===== src/rtl/button_debouncer.sv =====
// Push-button conditioner: two-flop synchronizer, per-channel stability counter,
// clean debounced level plus registered press/release pulses and a press toggle.
module button_debouncer #(
  parameter int N_BTN           = 4,
  parameter int DEBOUNCE_CYCLES = 120000
) (
  input  logic             CLK,
  input  logic             RST_N,
  input  logic [N_BTN-1:0] BTN_RAW,
  output logic [N_BTN-1:0] BTN_STATE,
  output logic [N_BTN-1:0] BTN_PRESS,
  output logic [N_BTN-1:0] BTN_RELEASE,
  output logic [N_BTN-1:0] BTN_TOGGLE
);

  localparam int CW = (DEBOUNCE_CYCLES > 1) ? $clog2(DEBOUNCE_CYCLES) : 1;
  localparam logic [CW-1:0] CNT_MAX = CW'(DEBOUNCE_CYCLES - 1);

  typedef enum logic {
    STABLE  = 1'b0,
    PENDING = 1'b1
  } ch_state_e;

  logic [N_BTN-1:0]         s1, s2;
  logic [N_BTN-1:0][CW-1:0] cnt_q, cnt_d;
  ch_state_e                ch_state [N_BTN];
  logic [N_BTN-1:0]         accept;
  logic [N_BTN-1:0]         state_d, press_d, release_d, toggle_d;

  // State register: synchronizer, counters and all registered outputs.
  always_ff @(posedge CLK) begin
    if (!RST_N) begin
      s1          <= '0;
      s2          <= '0;
      cnt_q       <= '0;
      BTN_STATE   <= '0;
      BTN_PRESS   <= '0;
      BTN_RELEASE <= '0;
      BTN_TOGGLE  <= '0;
    end else begin
      s1          <= BTN_RAW;
      s2          <= s1;
      cnt_q       <= cnt_d;
      BTN_STATE   <= state_d;
      BTN_PRESS   <= press_d;
      BTN_RELEASE <= release_d;
      BTN_TOGGLE  <= toggle_d;
    end
  end

  // Channel state is implied by s2 vs. the accepted level; a mismatch that ends
  // early returns to STABLE and clears the count (no partial credit).
  always_comb begin
    cnt_d  = '0;
    accept = '0;
    for (int unsigned i = 0; i < N_BTN; i++) begin
      ch_state[i] = (s2[i] != BTN_STATE[i]) ? PENDING : STABLE;
      case (ch_state[i])
        PENDING: begin
          if (cnt_q[i] == CNT_MAX) begin
            accept[i] = 1'b1;
            cnt_d[i]  = '0;
          end else begin
            cnt_d[i] = cnt_q[i] + CW'(1);
          end
        end
        default: cnt_d[i] = '0;
      endcase
    end
  end

  // Acceptance only happens on a mismatch, so the new level is simply s2.
  always_comb begin
    state_d   = BTN_STATE ^ accept;
    press_d   = accept & s2;
    release_d = accept & ~s2;
    toggle_d  = BTN_TOGGLE ^ press_d;
  end

endmodule


===== config.mk =====
export PLATFORM = asap7
export DESIGN_NAME = button_debouncer
export DESIGN_NICKNAME = d
export VERILOG_FILES = /design/src/rtl/button_debouncer.sv
export SDC_FILE = /design/constraint.sdc
export NUM_CORES = 1
export LEC_CHECK = 0
export BUFFER_PORTS_ARGS = -buffer_cell BUFx2_ASAP7_75t_R
export CAP_MARGIN = 20
export CORE_MARGIN = 3
export CORE_UTILIZATION = 63
export CORNER = BC
export CTS_CLUSTER_SIZE = 14
export DETAILED_ROUTE_END_ITERATION = 6
export GPL_TIMING_DRIVEN = 0
export MAX_ROUTING_LAYER = M5
export PLACE_DENSITY = 0.93
export SLEW_MARGIN = 30
export SYNTH_ARGS = -nofsm -noshare
export SYNTH_HDL_FRONTEND = slang
export SYNTH_SLANG_ARGS = --single-unit

===== constraint.sdc =====
# times in ps, capacitances in fF
create_clock -name CLK -period 630 [get_ports CLK]
set_input_delay 94.5 -clock CLK [delete_from_list [all_inputs] [get_ports CLK]]
set_output_delay 94.5 -clock CLK [all_outputs]
set_load 5 [all_outputs]

===== asap7_excerpts/config.mk =====
# Excerpt of asap7/config.mk
# The design's config.mk overrides what is set with ?=.
export DONT_USE_CELLS          = *x1p*_ASAP7* *xp*_ASAP7*
export DONT_USE_CELLS          += SDF* ICG*
export PLACE_DENSITY ?= 0.60
export MIN_ROUTING_LAYER       ?= M2
export MIN_CLK_ROUTING_LAYER   ?= M4
export MAX_ROUTING_LAYER       ?= M7

===== asap7_excerpts/tech.lef =====
# Excerpt of asap7/lef/asap7_tech_1x_201209.lef
LAYER M2
  TYPE ROUTING ;
  DIRECTION HORIZONTAL ;
  WIDTH 0.018 ;
  PITCH 0.045 0.036 ;
END M2
LAYER M3
  TYPE ROUTING ;
  DIRECTION VERTICAL ;
  PITCH 0.036 ;
  WIDTH 0.018 ;
END M3
LAYER M4
  TYPE ROUTING ;
  DIRECTION HORIZONTAL ;
  PITCH 0.048 ;
  WIDTH 0.024 ;
END M4
LAYER M5
  TYPE ROUTING ;
  DIRECTION VERTICAL ;
  PITCH 0.048 ;
  WIDTH 0.024 ;
END M5
LAYER M6
  TYPE ROUTING ;
  DIRECTION HORIZONTAL ;
  PITCH 0.064 ;
  WIDTH 0.032 ;
END M6
LAYER M7
  TYPE ROUTING ;
  DIRECTION VERTICAL ;
  PITCH 0.064 ;
  WIDTH 0.032 ;
  TYPE ROUTING ;
  DIRECTION VERTICAL ;
END M7
# Excerpt of asap7/lef/asap7sc7p5t_28_R_1x_220121a.lef
SITE asap7sc7p5t
  CLASS CORE ;
  SIZE 0.054 BY 0.270 ;
END asap7sc7p5t

===== asap7_excerpts/setRC.tcl =====
# Excerpt of asap7/setRC.tcl
# kohm/um and fF/um, for estimates until the routed wires are extracted.
set_layer_rc -layer M2 -resistance 4.62311E-02 -capacitance 1.84542E-01
set_layer_rc -layer M3 -resistance 3.63251E-02 -capacitance 1.53955E-01
set_layer_rc -layer M4 -resistance 2.03083E-02 -capacitance 1.89434E-01
set_layer_rc -layer M5 -resistance 1.93005E-02 -capacitance 1.71593E-01
set_layer_rc -layer M6 -resistance 1.18619E-02 -capacitance 1.76146E-01
set_layer_rc -layer M7 -resistance 1.25311E-02 -capacitance 1.47030E-01
set_wire_rc -signal -resistance 3.23151E-02 -capacitance 1.73323E-01
set_wire_rc -clock -resistance 5.13971E-02 -capacitance 1.44549E-01

===== asap7_excerpts/cells.lib =====
/* Parts of the Liberty data used for synthesis and timing (excerpt, values as in the source). It
   holds, for a selection of cell families, the type with the most total area after synthesis (run
   1). Some cells of the worst setup path after synthesis (run 1) are included. Delay tables are
   given for some arcs of that path, cut to the rows and columns near its slews and loads. All files
   have the units and conditions of the first. Other cells, attributes and tables are omitted. */
/* asap7/lib/NLDM/asap7sc7p5t_SIMPLE_RVT_FF_nldm_211120.lib.gz */
library (asap7sc7p5t_SIMPLE_RVT_FF_nldm_250407) {
  delay_model : table_lookup;
  capacitive_load_unit (1,ff);
  leakage_power_unit : "1pW";
  time_unit : "1ps";
  voltage_unit : "1V";
  nom_temperature : 0;
  nom_voltage : 0.77;
  operating_conditions (FF_0.77_0) {
    process : 1;
    temperature : 0;
    voltage : 0.77;
  }
  lu_table_template (delay_template_7x7) {
    variable_1 : input_net_transition;
    variable_2 : total_output_net_capacitance;
  }
  cell (AND2x2_ASAP7_75t_R) {
    area : 0.08748;
    pin (Y) {
      direction : output;
      function : "(A * B)";
      max_capacitance : 92.16;
      timing () {
        related_pin : "B";
        timing_sense : positive_unate;
        timing_type : combinational;
        cell_rise (delay_template_7x7) {
          index_1 ("5, 10");
          index_2 ("1.44, 2.88");
          values ( \
            "14.5526, 17.064", \
            "16.0074, 18.5079" \
          );
        }
      }
    }
    pin (A) {
      direction : input;
      capacitance : 0.565527;
    }
    pin (B) {
      direction : input;
      capacitance : 0.577011;
    }
  }
  cell (AND3x1_ASAP7_75t_R) {
    area : 0.08748;
    cell_leakage_power : 64.4823;
    leakage_power () {
      value : 64.4823;
    }
    pin (Y) {
      direction : output;
      function : "(A * B * C)";
      max_capacitance : 46.08;
    }
    pin (A) {
      direction : input;
      capacitance : 0.653322;
    }
    pin (B) {
      direction : input;
      capacitance : 0.612447;
    }
    pin (C) {
      direction : input;
      capacitance : 0.645417;
    }
  }
  cell (NAND2x1_ASAP7_75t_R) {
    area : 0.08748;
    cell_leakage_power : 73.0228;
    leakage_power () {
      value : 73.0228;
    }
    pin (Y) {
      direction : output;
      function : "(!A) + (!B)";
      max_capacitance : 46.08;
    }
    pin (A) {
      direction : input;
      capacitance : 1.07898;
    }
    pin (B) {
      direction : input;
      capacitance : 1.08055;
    }
  }
  cell (OR3x1_ASAP7_75t_R) {
    area : 0.08748;
    cell_leakage_power : 72.8067;
    leakage_power () {
      value : 72.8067;
    }
    pin (Y) {
      direction : output;
      function : "(A) + (B) + (C)";
      max_capacitance : 46.08;
    }
    pin (A) {
      direction : input;
      capacitance : 0.653695;
    }
    pin (B) {
      direction : input;
      capacitance : 0.613187;
    }
    pin (C) {
      direction : input;
      capacitance : 0.646268;
    }
  }
  cell (OR5x1_ASAP7_75t_R) {
    area : 0.11664;
    pin (Y) {
      direction : output;
      function : "(A) + (B) + (C) + (D) + (E)";
      max_capacitance : 46.08;
      timing () {
        related_pin : "A";
        timing_sense : positive_unate;
        timing_type : combinational;
        cell_fall (delay_template_7x7) {
          index_1 ("10, 20, 40, 80");
          index_2 ("2.88, 5.76");
          values ( \
            "34.1527, 42.6577", \
            "36.6507, 45.1517", \
            "41.723, 50.2192", \
            "49.1674, 57.8134" \
          );
        }
      }
      timing () {
        related_pin : "E";
        timing_sense : positive_unate;
        timing_type : combinational;
        cell_fall (delay_template_7x7) {
          index_1 ("20, 40, 80");
          index_2 ("1.44, 2.88, 5.76");
          values ( \
            "36.968, 42.1233, 50.6051", \
            "39.3605, 44.5211, 53.0345", \
            "42.4702, 47.7857, 56.4203" \
          );
        }
      }
    }
    pin (A) {
      direction : input;
      capacitance : 0.56734;
    }
    pin (B) {
      direction : input;
      capacitance : 0.522478;
    }
    pin (C) {
      direction : input;
      capacitance : 0.520474;
    }
    pin (D) {
      direction : input;
      capacitance : 0.52088;
    }
    pin (E) {
      direction : input;
      capacitance : 0.561649;
    }
  }
  cell (XOR2x2_ASAP7_75t_R) {
    area : 0.16038;
    cell_leakage_power : 157.72;
    leakage_power () {
      value : 157.72;
    }
    pin (Y) {
      direction : output;
      function : "(A * !B) + (!A * B)";
      max_capacitance : 92.16;
      timing () {
        related_pin : "B";
        timing_sense : non_unate;
        timing_type : combinational;
        cell_rise (delay_template_7x7) {
          index_1 ("10, 20, 40");
          index_2 ("1.44, 2.88, 5.76");
          values ( \
            "25.3921, 28.0178, 32.4869", \
            "28.3523, 30.9757, 35.4471", \
            "32.7811, 35.3928, 39.8584" \
          );
        }
      }
    }
    pin (A) {
      direction : input;
      capacitance : 0.995826;
    }
    pin (B) {
      direction : input;
      capacitance : 1.08174;
    }
  }
}
/* asap7/lib/NLDM/asap7sc7p5t_SEQ_RVT_FF_nldm_220123.lib */
library (asap7sc7p5t_SEQ_RVT_FF_nldm_220123) {
  lu_table_template (delay_template_7x7) {
    variable_1 : input_net_transition;
    variable_2 : total_output_net_capacitance;
  }
  cell (DFFHQNx1_ASAP7_75t_R) {
    area : 0.2916;
    leakage_power () {
      value : 150.698;
    }
    pin (QN) {
      direction : output;
      function : "IQN";
      max_capacitance : 46.08;
      timing () {
        related_pin : "CLK";
        timing_sense : non_unate;
        timing_type : rising_edge;
        cell_fall (delay_template_7x7) {
          index_1 ("5, 10");
          index_2 ("2.88, 5.76");
          values ( \
            "41.5655, 50.4255", \
            "43.095, 51.954" \
          );
        }
      }
    }
    pin (CLK) {
      direction : input;
      capacitance : 0.52201;
    }
    pin (D) {
      direction : input;
      capacitance : 0.62135;
    }
    ff (IQN,IQNN) {
      clocked_on : "CLK";
      next_state : "!D";
    }
  }
}

# Word level (Yosys, flattened, before mapping)
# Cells that the tools add are included.
op_classes:
  addsub: 4
  multipliers: 0
  div: 0
  magnitude_cmp: 0
  eq_ne: 8
  shift: 0
  n_mux: 12
  n_bitwise: 10
  reduce_logical: 4
op_table:
  columns: ["operator", "n"]
  rows:
  - ["$add 17x1->17 const B", 4]
  - ["$eq 17x17->1 const B", 4]
  - ["$mux 1", 12]
  - ["$reduce_or 3->1", 4]
  - ["$and 4x4->4", 2]
  - ["$xor 4x4->4", 2]
  - ["$not 1->1", 5]
  - ["$ne 1x1->1", 4]
  - ["$not 4->4", 1]
word_totals:
  regBits: 92
  latchBits: 0
  mem_bits_rw: 0
  mem_bits_ro: 0
  inputBits: 6
  n_memories: 0

# Longest topological paths before layout
# Gate-level depths: netlist (run 1).
depth:
  depth_word: 5
  depth_mapped: 7
  mapped_depth_nobuf: 5

# Worst setup path before layout (run 1)
# OpenSTA, ideal clock, no wires.
synth_timing:
  kind: "register -> register"
  from: "register cnt_q[51] in the netlist's numbering"
  to: "register cnt_q[67] in the netlist's numbering"
  setup_ps: 15.0
  arrival_time_ps: 212.6
  setup_slack_ps: 402.4
  path_stages_with_launch: 6
  path_buffers: 0
  cell_sequence: "DFFHQNx1 OR5x1 OR5x1 OR5x1 XOR2x2 AND2x2"
synth_via:
  elab_chain_len: 2
synth_rtl:
  columns: ["element", "line", "rtl"]
  rows:
  - ["from (decl)", "25", "logic [N_BTN-1:0][CW-1:0] cnt_q, cnt_d;"]
  - ["from (signal assigned)", "43", "cnt_q <= cnt_d;"]
  - ["branches (longest 2 deep; another with $add 17x1->17)", null, null]
# Several ways; the timed one is not identified.
# A chain may end at the register's enable or synchronous reset.

# Worst setup path in the final report (run 1)
# Same ends and word-level chain as after synthesis.

# Cells and area after synthesis (run 1), for the excerpt's cell types
synth_cells_by_type:
  columns: ["cell_type", "n", "area_um2"]
  rows:
  - ["DFFHQNx1", 92, 26.827]
  - ["AND3x1", 56, 4.899]
  - ["NAND2x1", 43, 3.762]
  - ["AND2x2", 34, 2.974]
  - ["XOR2x2", 17, 2.726]
  - ["OR3x1", 24, 2.100]
  - ["OR5x1", 12, 1.400]
  - ["types not in the excerpt (20)", 125, 10.848]
  - ["all cells", 403, 55.535]

# Cell delays on the worst setup path before layout (run 1)
# OpenSTA, ideal clock, no wires.
synth_launch:
  kind: "register -> register"
  launch_clock_arrival_ps: 0.0
synth_arcs:
  columns: ["cell_type", "pins", "edges", "input_transition_ps", "load_cap_fF", "arc_delay_ps", "t_out_ps"]
  rows:
  - ["DFFHQNx1", "CLK to QN", "rise to fall", 0.0, 3.99, 43.5, 43.5]
  - ["OR5x1", "A to Y", "fall to fall", 30.0, 3.99, 42.5, 85.9]
  - ["OR5x1", "D to Y", "fall to fall", 28.0, 4.59, 48.1, 134.0]
  - ["OR5x1", "E to Y", "fall to fall", 30.9, 1.68, 39.1, 173.2]
  - ["XOR2x2", "B to Y", "fall to rise", 16.8, 0.58, 25.8, 199.0]
  - ["AND2x2", "B to Y", "rise to rise", 6.5, 0.62, 13.6, 212.6]
synth_capture:
  arrival_time_ps: 212.6
  required_time_ps: 615.0
  setup_slack_ps: 402.4

==> results of run 1 <==
## cell usage in the layout (no fill, tap or decap), types with 6 or more instances in the layout
cell type / netlist / routed
OR4x1: 8 / 8
OR5x1: 12 / 12
NAND2x1: 43 / 43
AND2x2: 34 / 34
OAI21x1: 14 / 14
OR3x1: 24 / 24
INVx1: 38 / 38
OA211x2: 6 / 6
DFFHQNx1: 92 / 92
AND3x1: 56 / 56
XOR2x2: 17 / 17
OR2x2: 14 / 14
AND4x1: 11 / 11
BUFx2: 8 / 37
## sequential cells by signal (all words and copies together) (netlist names)
signal,count
s2,4
cnt_q,68
BTN_PRESS,4
s1,4
BTN_TOGGLE,4
BTN_RELEASE,4
BTN_STATE,4
## through the flow
stage / cell area [µm²] / std cells / utilization (%) / total power [W] / hold slack (ps)
final: 61.6 / 505 / 74.0 / 0.000417 / 39.5
after global routing: 61.6 / 505 / 74.0 / 0.000423 / 42.4
after CTS: 61.6 / 505 / 74.0 / 0.000418 / 40.2
after detailed placement: 58.9 / 489 / 70.8 / 0.000236 / 41.9
after global placement: 58.9 / 489 / 70.8 / 0.000236 / 41.6
after floorplan: 55.5 / 403 / - / 0.000235 / 41.3
## worst max-delay path, delay by kind of cell, from the launching register on
kind / cells / cell delay [ps]
simple gates: 4 / 150
flops: 1 / 53
xor+xnor: 1 / 27
## kinds of logic after synthesis
| group | share of synthesized area [%] |
|---|---|
| AOI/OAI and AO/OA | 5.38 |
| buffers and inverters | 4.31 |
| xor gates and xnor gates | 5.49 |
| and+or+nand+nor | 36.5 |
| DFF | 48.3 |
## where the power goes
part           internal [W]  switching [W]   total (W)
Clock              0.000112      0.0000769    0.000189
Combinational    0.00000328     0.00000353  0.00000683
Sequential         0.000220     0.00000104    0.000221
Total              0.000335      0.0000814    0.000417
## per-layer routing
layer	up-vias	track usage, %
M1	1432	-
M2	1832	9.31
M3	125	8.72
M4	22	1.95
M5	0	1.43
M6	0	-
M7	-	-
## path summary, 6_finish.rpt
| check | start | to | slack [ps] | cells after the start |
|---|---|---|---|---|
| worst max-delay path | cnt_q[51] | cnt_q[67] | 395 | 5 |
| worst min-delay path | s1[1] | s2[1] | 39 | 2 |
| worst max register to register | cnt_q[51] | cnt_q[67] | 395 | 5 |
| worst min register to register | s1[1] | s2[1] | 39 | 2 |
## layout make-up
class	instances	area, µm²	area share (%)
multi-input cells	264	26.3	42.7
clock buffers	15	2.64	4.28
inverters	38	1.66	2.70
repair buffers	20	1.46	2.37
clock inverters	1	0.0729	0.118
flip-flops and latches	92	26.8	43.5
plain buffers	9	0.729	1.18
well taps	66	1.92	3.12
==> key figures, run 1 <==
Outcome
  – Status: finished, final reports clean

Critical path
  – CP max-delay cell: DFFHQNx1
  – Critical Path, Cell by Cell: OR5x1, OR5x1, OR5x1, XOR2x2, AND2x2
  – CP startpoint kind: flip-flop
  – Worst path max stage delay: 53 ps
  – Crit path arrival time: about 280 ps
  – Crit end category: flip-flop
  – CP Max Fanout: 6
  – CP Data Required Time: approximately 670 ps
  – Most used cell, CP: OR5x1
  – Crit Path Class: reg2reg

Drt
  – M2 wire length: ~340 µm
  – Final wirelength: about 840 µm
  – Top sig layer: M5
  – Routed WL per cell: 1.66 µm
  – M4 routed WL: 64 µm
  – Drt drc: 0
  – Drt first-iter violations: 51
  – Routed Antenna Nets: 0
  – Drt first pass iters: 4
  – Via/cell ratio: 6.75
  – DR vias: around 3,400
  – Routed wl M3: 405 µm

Job
  – Number of max-cap violations: 0

CTS
  – H-tree Lvls: 3
  – Clock slew at reported path FFs: between 30 and 40 ps
  – CTS Buffer Depth: 2
  – CTS Buf Count: 9
  – Cts hold-fix bufs: 0
  – Clk sink count: 92
  – Worst skew pair latency: 50 ps
  – Root buffer cell: BUFx2
  – Setup bufs post-CTS: 0
  – Post_cts resized: 0
  – TritonCTS clock tree: built

Synthesis
  – Top-count cell post-synth: DFFHQNx1
  – Top cells by area, synth: DFFHQNx1 48%, AND3x1 8.8%, NAND2x1 6.8%
  – #FFs+latches synth: 92
  – Syn Nets: 409
  – YS warnings: 1
  – Synth async-reset ratio: 0%
  – Synthesized cell area: 55.5 µm²
  – Average cell area after synthesis: 0.138 µm²
  – Mapped Cells: 403
  – Area leader, netlist: DFFHQNx1
  – Register area share after synthesis: 48.3%
  – Primary FF master, synth: DFFHQNx1
  – Commonest cells post-synth: 92 x DFFHQNx1, 56 x AND3x1, 43 x NAND2x1, 38 x INVx1, 34 x AND2x2
  – Synth cell types: 27
  – Top cell type's share of synthesized area: 48.3%

STA
  – Clock Skew: 4.67 ps
  – RSZ-0062 raised after global routing: false
  – Final Hold Viols: 0
  – Post-route setup slack: between 300 and 400 ps
  – Minimum clock period: 235 ps
  – Headroom to the max-slew limit: 86.6%
  – Final worst-path cycle share: 37.3%
  – Setup Viol. Count Final: 0
  – Slew @ Worst Pin: about 43 ps
  – Final Slew Violations: 0
  – TNS Setup: 0 ps
  – Fmax: 4.25 GHz

Min path
  – Worst Hold Class: reg2reg

Die
  – Io pins: 22
  – FP Rows: 33
  – Die X: 15.4 µm
  – Initial Utilization: approximately two thirds
  – Core area: 83.2 µm²
  – Die area: 237 µm²
  – Die height: 15.4 µm

Pwr
  – Power density over the cells: 6760 mW/mm²
  – Max rail drop VDD: 2.23 mV
  – Leakage: approximately 38 nW

Placed design
  – Worst slack, placed: 393 ps
  – IO Port Bufs: 20
  – DP HPWL: between 600 and 700 µm
  – Placer congestion estimate: 0.573

Global route
  – Largest net degree at the start of global routing: 16
  – First-pass GRT wire length: ~1.4 mm
  – Vias in the first global route: approximately 3,200
  – All-Layer GR Usage: 5.72%
  – GRT overflow: 0

Final layout
  – Share of post-route cells with drive strength above 1: 29.8%
  – # diodes: 0
  – P&R area growth vs syn: 11.0%
  – Nets@finish: between 400 and 500
  – Fillers: about 410
Note: power is estimated with default switching activity, not from simulation.
==> run 2: changes to the inputs <==
--- a/config.mk
+++ b/config.mk
@@ -5,16 +5,17 @@
 export SDC_FILE = /design/constraint.sdc
 export NUM_CORES = 1
 export LEC_CHECK = 0
+export ABC_AREA = 1
 export BUFFER_PORTS_ARGS = -buffer_cell BUFx2_ASAP7_75t_R
 export CAP_MARGIN = 20
 export CORE_MARGIN = 3
-export CORE_UTILIZATION = 63
+export CORE_UTILIZATION = 56
 export CORNER = BC
 export CTS_CLUSTER_SIZE = 14
 export DETAILED_ROUTE_END_ITERATION = 6
 export GPL_TIMING_DRIVEN = 0
 export MAX_ROUTING_LAYER = M5
-export PLACE_DENSITY = 0.93
+export PLACE_DENSITY = 0.87
 export SLEW_MARGIN = 30
 export SYNTH_ARGS = -nofsm -noshare
 export SYNTH_HDL_FRONTEND = slang
==> constraint.sdc (replaced) <==
# times in ps, capacitances in fF
create_clock -name CLK -period 210 [get_ports CLK]
set_input_delay 31.5 -clock CLK [delete_from_list [all_inputs] [get_ports CLK]]
set_output_delay 31.5 -clock CLK [all_outputs]
set_load 5 [all_outputs]
==> key figures, run 2 <==
Die
  – Initial Utilization: 58.7% (-8.1 points)
  – Io pins: 22 (unchanged)
  – Die area: 298 µm² (+26%)
  – FP Rows: 40 (+21%)
  – Die height: 17.3 µm (+12%)
  – Core area: 121 µm² (+46%)
  – Die X: 17.3 µm (+12%)

STA
  – Fmax: 4.95 GHz (+17%)
  – Minimum clock period: 202 ps (-33.4 ps)
  – Headroom to the max-slew limit: 83.8% (-2.8 points)
  – Final Slew Violations: 0 (unchanged)
  – Setup Viol. Count Final: 0 (unchanged)
  – RSZ-0062 raised after global routing: false
  – Final worst-path cycle share: 96.1% (+59 points)
  – TNS Setup: 0 ps (unchanged)
  – Final hold slack: 4.36 ps (-35.1 ps)
  – Clock Skew: 3.65 ps (-1.03 ps)
  – Final Hold Viols: 0 (unchanged)
  – Post-route setup slack: 8.12 ps (-387 ps)
  – Slew @ Worst Pin: 51.7 ps (+8.96 ps)

Critical path
  – Crit Path Class: reg2reg
  – CP Data Required Time: 249 ps (-426 ps)
  – Setup crit end: cnt_q[49]
  – Reg2reg end: cnt_q[49]
  – Worst R2R Start: cnt_q[34]
  – CP Max Fanout: 10 (+4)
  – Crit. Startpoint: cnt_q[34]
  – Crit end category: flip-flop
  – Reg2reg path depth: 7 (+2)
  – Crit path arrival time: 241 ps (-39 ps)
  – R2r setup slk: 8 ps (-387 ps)
  – CP startpoint kind: flip-flop

Drt
  – DR vias: 4,107 (+20%)
  – Drt drc: 0 (unchanged)
  – Routed wl M3: 531 µm (+31%)
  – Routed Antenna Nets: 0 (unchanged)
  – Routed WL per cell: 1.51 µm (-9.1%)
  – M2 wire length: 416 µm (+22%)
  – M4 routed WL: 57 µm (-11%)
  – Final wirelength: 1.03 mm (+22%)
  – Via/cell ratio: 6.04 (-11%)
  – Drt first pass iters: 2 (-2)
  – Drt first-iter violations: 67 (+31%)

Final layout
  – Max FFs per register: 68 (unchanged)
  – Nets@finish: 601 (+37%)
  – P&R area growth vs syn: 8.81%
  – # diodes: 0 (unchanged)
  – Fillers: 620 (+50%)
  – Most flop-heavy register: cnt_q
  – Share of post-route cells with drive strength above 1: 22.2% (-7.7 points)
  – Commonest non-fill, non-tap cell in the layout: DFFHQNx1
  – Commonest cells after routing, fill and taps aside: 92 x DFFHQNx1, 87 x INVx1, 82 x NOR2x1

Placed design
  – DP HPWL: 807 µm (+32%)
  – IO Port Bufs: 20 (unchanged)
  – Worst slack, placed: 8.74 ps (-385 ps)
  – Placer congestion estimate: 0.553 (-3.4%)

Synthesis
  – Top cells by area, synth: DFFHQNx1 38%, NOR2x1 10%, NAND2x1 9.0%
  – #FFs+latches synth: 92 (unchanged)
  – Synth async-reset ratio: 0% (unchanged)
  – Commonest cells post-synth: 92 x DFFHQNx1, 87 x INVx1, 82 x NOR2x1, 73 x NAND2x1, 30 x AND3x1
  – Top-count cell post-synth: DFFHQNx1
  – Primary FF master, synth: DFFHQNx1
  – Area leader, netlist: DFFHQNx1
  – Register area share after synthesis: 37.7% (-11 points)
  – YS warnings: 1 (unchanged)
  – Synthesized cell area: 71.2 µm² (+28%)
  – Top cell type's share of synthesized area: 37.7% (-11 points)
  – Mapped Cells: 554 (+37%)
  – Syn Nets: 560 (+37%)
  – Average cell area after synthesis: 0.128 µm² (-6.8%)
  – Synth cell types: 28 (+3.7%)

CTS
  – Clock slew at reported path FFs: 20 ps (-14 ps)
  – Root buffer cell: BUFx4
  – Clk sink count: 92 (unchanged)
  – H-tree Lvls: 3 (unchanged)
  – Post_cts resized: 0 (unchanged)
  – CTS Buf Count: 9 (unchanged)
  – TritonCTS clock tree: built
  – Worst skew pair latency: 50 ps (about the same)
  – CTS Buffer Depth: 2 (unchanged)

Job
  – Number of max-cap violations: 0 (unchanged)

Global route
  – GRT overflow: 0 (unchanged)
  – First-pass GRT wire length: 1.75 mm (+24%)
  – All-Layer GR Usage: 5.61% (-0.12 points)
  – Largest net degree at the start of global routing: 16 (unchanged)
  – Vias in the first global route: 4,023 (+25%)

Pwr
  – Max rail drop VDD: 8.82 mV (+290%)
  – Power density over the cells: 14,000 mW/mm² (+110%)
  – Leakage: 45.5 nW (+19%)

Outcome
  – Status: finished, final reports clean

Min path
  – Worst Hold Class: in2reg
[run 2: cell types whose count changed after synthesis, sizes merged, moves of 12 or more]
cell   change
NOR2      +89
INV       +53
NAND2     +34
OR3       -28
AND3      -27
NAND3     +24
AOI21     +21
NOR3      +18
OR2       -13
OR5       -12
[run 2: worst min-delay path by stage]
stage                           from     to  slack (ps)  cells after the start
after CTS                 BTN_RAW[3]  s1[3]           3                      3
after floorplan                s1[0]  s2[0]          33                      1
after global placement         s1[0]  s2[0]          33                      1
after detailed placement       s1[0]  s2[0]          33                      1
after global routing      BTN_RAW[0]  s1[0]         0.5                      3
final                     BTN_RAW[0]  s1[0]           4                      3
[run 2: per-layer routing]
metal | share of wire, % | global-route usage, %
M5 | 2.0 | 1.26
M4 | 5.6 | 1.61
M2 | 41 | 9.01
M7 | 0 | -
M6 | 0 | -
M3 | 52 | 8.97
[run 2: kinds of logic (layout without fill, tap and decap cells)]
kind of cell,after synthesis,in the layout,share of synthesized area (%)
AO/OA/AOI/OAI,54,54,8.44
XOR/XNOR,23,23,5.18
buffers and inverters,102,148,7.50
flip-flops,92,92,37.7
AND/OR/NAND/NOR,283,283,41.2
[run 2: layout make-up]
cell class | count | area [µm²] | share of cell area, %
clock buffer | 11 | 1.27 | 1.64
sequential | 92 | 26.8 | 34.7
multi-input combinational | 360 | 39.0 | 50.4
buffer | 11 | 1.30 | 1.68
inverter | 91 | 4.04 | 5.22
timing repair buffer | 30 | 2.26 | 2.92
clock inverter | 5 | 0.408 | 0.527
tap | 80 | 2.33 | 3.01
[run 2: worst max-delay path: stages (launching register included)]
cell and delay [ps]:
DFFHQNx1 50, NOR2x2 20, NAND3x2 25, NOR3x2 20, OR2x2 21, BUFx6f 15
BUFx12f 18, AOI21x1 12
[run 2: what timing repair did]
action                                  in CTS  in global routing
hold endpoints to repair                     6                  0
setup buffers                                0                  5
hold buffers                                 5                  0
endpoints found under the setup margin       0                  3
[run 2: per-stage QoR]
stage	area [µm²]	total power [W]	utilization, %	instances
finish	77.4	0.00108	63.8	680
global route	77.4	0.00111	63.8	680
CTS	77.0	0.00109	63.5	675
detailed placement	74.9	0.000716	61.8	654
global placement	74.9	0.000715	61.8	654
floorplan	71.2	0.000711	-	554
[run 2: where the power goes]
part | leakage, nW | switching, W | internal (W) | total [W]
logic | 29.1 | 0.0000180 | 0.0000116 | 0.0000296
clock network | 1.29 | 0.000233 | 0.000161 | 0.000393
registers | 15.2 | 0.00000286 | 0.000658 | 0.000661
total | 45.5 | 0.000254 | 0.000831 | 0.00108
==> run 3: changes to the inputs <==
--- a/config.mk
+++ b/config.mk
@@ -5,11 +5,10 @@
 export SDC_FILE = /design/constraint.sdc
 export NUM_CORES = 1
 export LEC_CHECK = 0
-export ABC_AREA = 1
 export BUFFER_PORTS_ARGS = -buffer_cell BUFx2_ASAP7_75t_R
 export CAP_MARGIN = 20
 export CORE_MARGIN = 3
-export CORE_UTILIZATION = 56
+export CORE_UTILIZATION = 55
 export CORNER = BC
 export CTS_CLUSTER_SIZE = 14
 export DETAILED_ROUTE_END_ITERATION = 6
==> key figures, run 3 (synthesis gave the netlist of run 1 again) <==
Global route
  – First-pass GRT wire length: 1.44 mm (-17%)
  – Largest net degree at the start of global routing: 14 (-2)
  – GRT overflow: 0 (unchanged)
  – All-Layer GR Usage: 5.25% (-0.36 points)
  – Vias in the first global route: 3,373 (-16%)

Die
  – Core area: 97.1 µm² (-20%)
  – Die height: 16.0 µm (-7.1%)
  – Die area: 258 µm² (-14%)
  – Io pins: 22 (unchanged)
  – Initial Utilization: 57.2% (-1.5 points)
  – FP Rows: 36 (-10%)
  – Die X: 16.0 µm (-7.1%)

Critical path
  – Worst R2R Start: cnt_q[54]
  – CP max-delay cell: OR5x1
  – CP Data Required Time: 254 ps (+4 ps)
  – Reg2reg end: cnt_q[67]
  – Crit end category: flip-flop
  – Most used cell, CP: OR5x1
  – Crit. Startpoint: cnt_q[54]
  – R2r setup slk: -4 ps (-12 ps)
  – Reg2reg path depth: 5 (-2)
  – CP startpoint kind: flip-flop
  – CP Max Fanout: 5 (-5)
  – Critical Path, Cell by Cell: OR5x1, OR5x1, OR5x1, XOR2x2, AND2x2
  – Worst path max stage delay: 45 ps (-4 ps)
  – Setup crit end: cnt_q[67]
  – Crit Path Class: reg2reg
  – Crit path arrival time: 258 ps (+17 ps)

CTS
  – Clk sink count: 92 (unchanged)
  – Clock slew at reported path FFs: 30 ps (+10 ps)
  – Worst skew pair latency: 49 ps (about the same)
  – TritonCTS clock tree: built
  – Root buffer cell: BUFx2
  – CTS Buf Count: 9 (unchanged)
  – H-tree Lvls: 3 (unchanged)
  – CTS Buffer Depth: 2 (unchanged)

Placed design
  – Placer congestion estimate: 0.548 (-1.0%)
  – IO Port Bufs: 20 (unchanged)
  – DP HPWL: 611 µm (-24%)
  – Placed Instances: 495 (-24%)

STA
  – TNS Setup: -7.29 ps (-7.29 ps)
  – Headroom to the max-slew limit: 86.6% (+2.7 points)
  – Minimum clock period: 214 ps (+12.5 ps)
  – Final worst-path cycle share: 102% (+5.9 points)
  – Fmax: 4.66 GHz (-5.8%)
  – Slew @ Worst Pin: 42.9 ps (-8.80 ps)
  – Post-route setup slack: -4.37 ps (-12.5 ps)
  – Setup Viol. Count Final: 2 (+2)
  – Final hold slack: 3.69 ps (-0.671 ps)
  – Final Hold Viols: 0 (unchanged)
  – Clock Skew: 4.92 ps (+1.27 ps)
  – Final Slew Violations: 0 (unchanged)
  – RSZ-0062 raised after global routing: true

Drt
  – Via/cell ratio: 6.47 (+7.1%)
  – M2 wire length: 358 µm (-14%)
  – M4 routed WL: 54 µm (-5.3%)
  – Routed wl M3: 467 µm (-12%)
  – DR vias: 3,589 (-13%)
  – Drt first-iter violations: 80 (+19%)
  – Drt first pass iters: 3 (+1)
  – Drt drc: 0 (unchanged)
  – Final wirelength: 896 µm (-13%)
  – Routed WL per cell: 1.61 µm (+7.1%)
  – Routed Antenna Nets: 0 (unchanged)
  – Top sig layer: M5

Pwr
  – Leakage: 44.1 nW (-3.1%)
  – Power density over the cells: 15,200 mW/mm² (+8.4%)
  – Max rail drop VDD: 5.35 mV (-39%)
  – Tot Pwr: 0.000985 W (-9.2%)

Final layout
  – Max FFs per register: 68 (unchanged)
  – Share of post-route cells with drive strength above 1: 37.3% (+15 points)
  – Post-layout util: 66.8% (+3.0 points)
  – Commonest cells after routing, fill and taps aside: 90 x DFFHQNx1, 55 x AND3x1, 43 x NAND2x1
  – Most flop-heavy register: cnt_q
  – P&R area growth vs syn: 16.9%
  – Fillers: 471 (-24%)
  – Nets@finish: 485 (-19%)
  – Final non-filler cell total: 555 (-18%)
  – # diodes: 0 (unchanged)
  – Commonest non-fill, non-tap cell in the layout: DFFHQNx1

Job
  – Number of max-cap violations: 0 (unchanged)

Min path
  – Worst Hold Class: in2reg
  – Min-delay src: BTN_RAW[3]

Outcome
  – Status: complete, but fails checks
  – Failing checks: setup timing
run 3: cell types whose count changed in the layout (fill, tap and decap cells not counted), moves of 25 or more:
cell     before  now
AND3x1       30   55
BUFx3        11   39
INVx1        87   37
NAND2x1      73   43
NOR2x1       82    4
run 3: cell type report:
type                            instances  area, µm²  area share, %
Sequential cell                        92       26.9           41.4
Multi-Input combinational cell        264       26.8           41.3
Timing Repair Buffer                   65       5.51           8.49
Tap cell                               72       2.10           3.24
Inverter                               38       1.69           2.61
Clock buffer                           13      0.948           1.46
Buffer                                  9      0.860           1.33
Clock inverter                          2      0.146          0.225
run 3: worst min-delay path by stage:
stage / cells past startpoint / endpoint / slack (ps)
6_report: 3 / s1[3] / 4
5_1_grt: 3 / s1[3] / 0.3
4_1_cts: 3 / s1[3] / 3
3_5_place_dp: 2 / s2[2] / 42
3_3_place_gp: 2 / s2[1] / 42
2_1_floorplan: 1 / s1[0] / 34
run 3: stage by stage:
step | area (µm²) | setup WS [ps]
5_1_grt | 64.9 | -8.11
3_3_place_gp | 59.1 | -26.8
3_5_place_dp | 59.1 | -27.8
4_1_cts | 63.4 | -5.79
6_report | 64.9 | -4.37
2_1_floorplan | 55.6 | -17.4
run 3: layer usage:
layer	GRT usage, %	vias to the layer above
M4	1.58	24
M5	0.944	0
M1	-	1521
M7	-	-
M3	8.50	112
M2	8.40	1932
M6	-	0
run 3: what timing repair did:
action                                  in CTS  in global routing
endpoints found under the hold margin        4                  0
hold buffers                                 4                  0
setup buffers                               31                  9
pin swaps                                   17                 11
gates cloned                                 0                  1
endpoints found under the setup margin      35                 24
resized for setup                            3                 15
run 3: where the power goes:
part | internal, W | switching (W) | leakage, nW
Sequential | 0.000659 | 0.00000213 | 15.2
Clock | 0.0000868 | 0.000210 | 0.663
Combinational | 0.0000141 | 0.0000134 | 28.2
run 3: critical path, delay by kind of cell (launching register included):
family / cells / cell delay (ps)
simple gates: 4 / 141
flops: 1 / 42
xor+xnor: 1 / 25
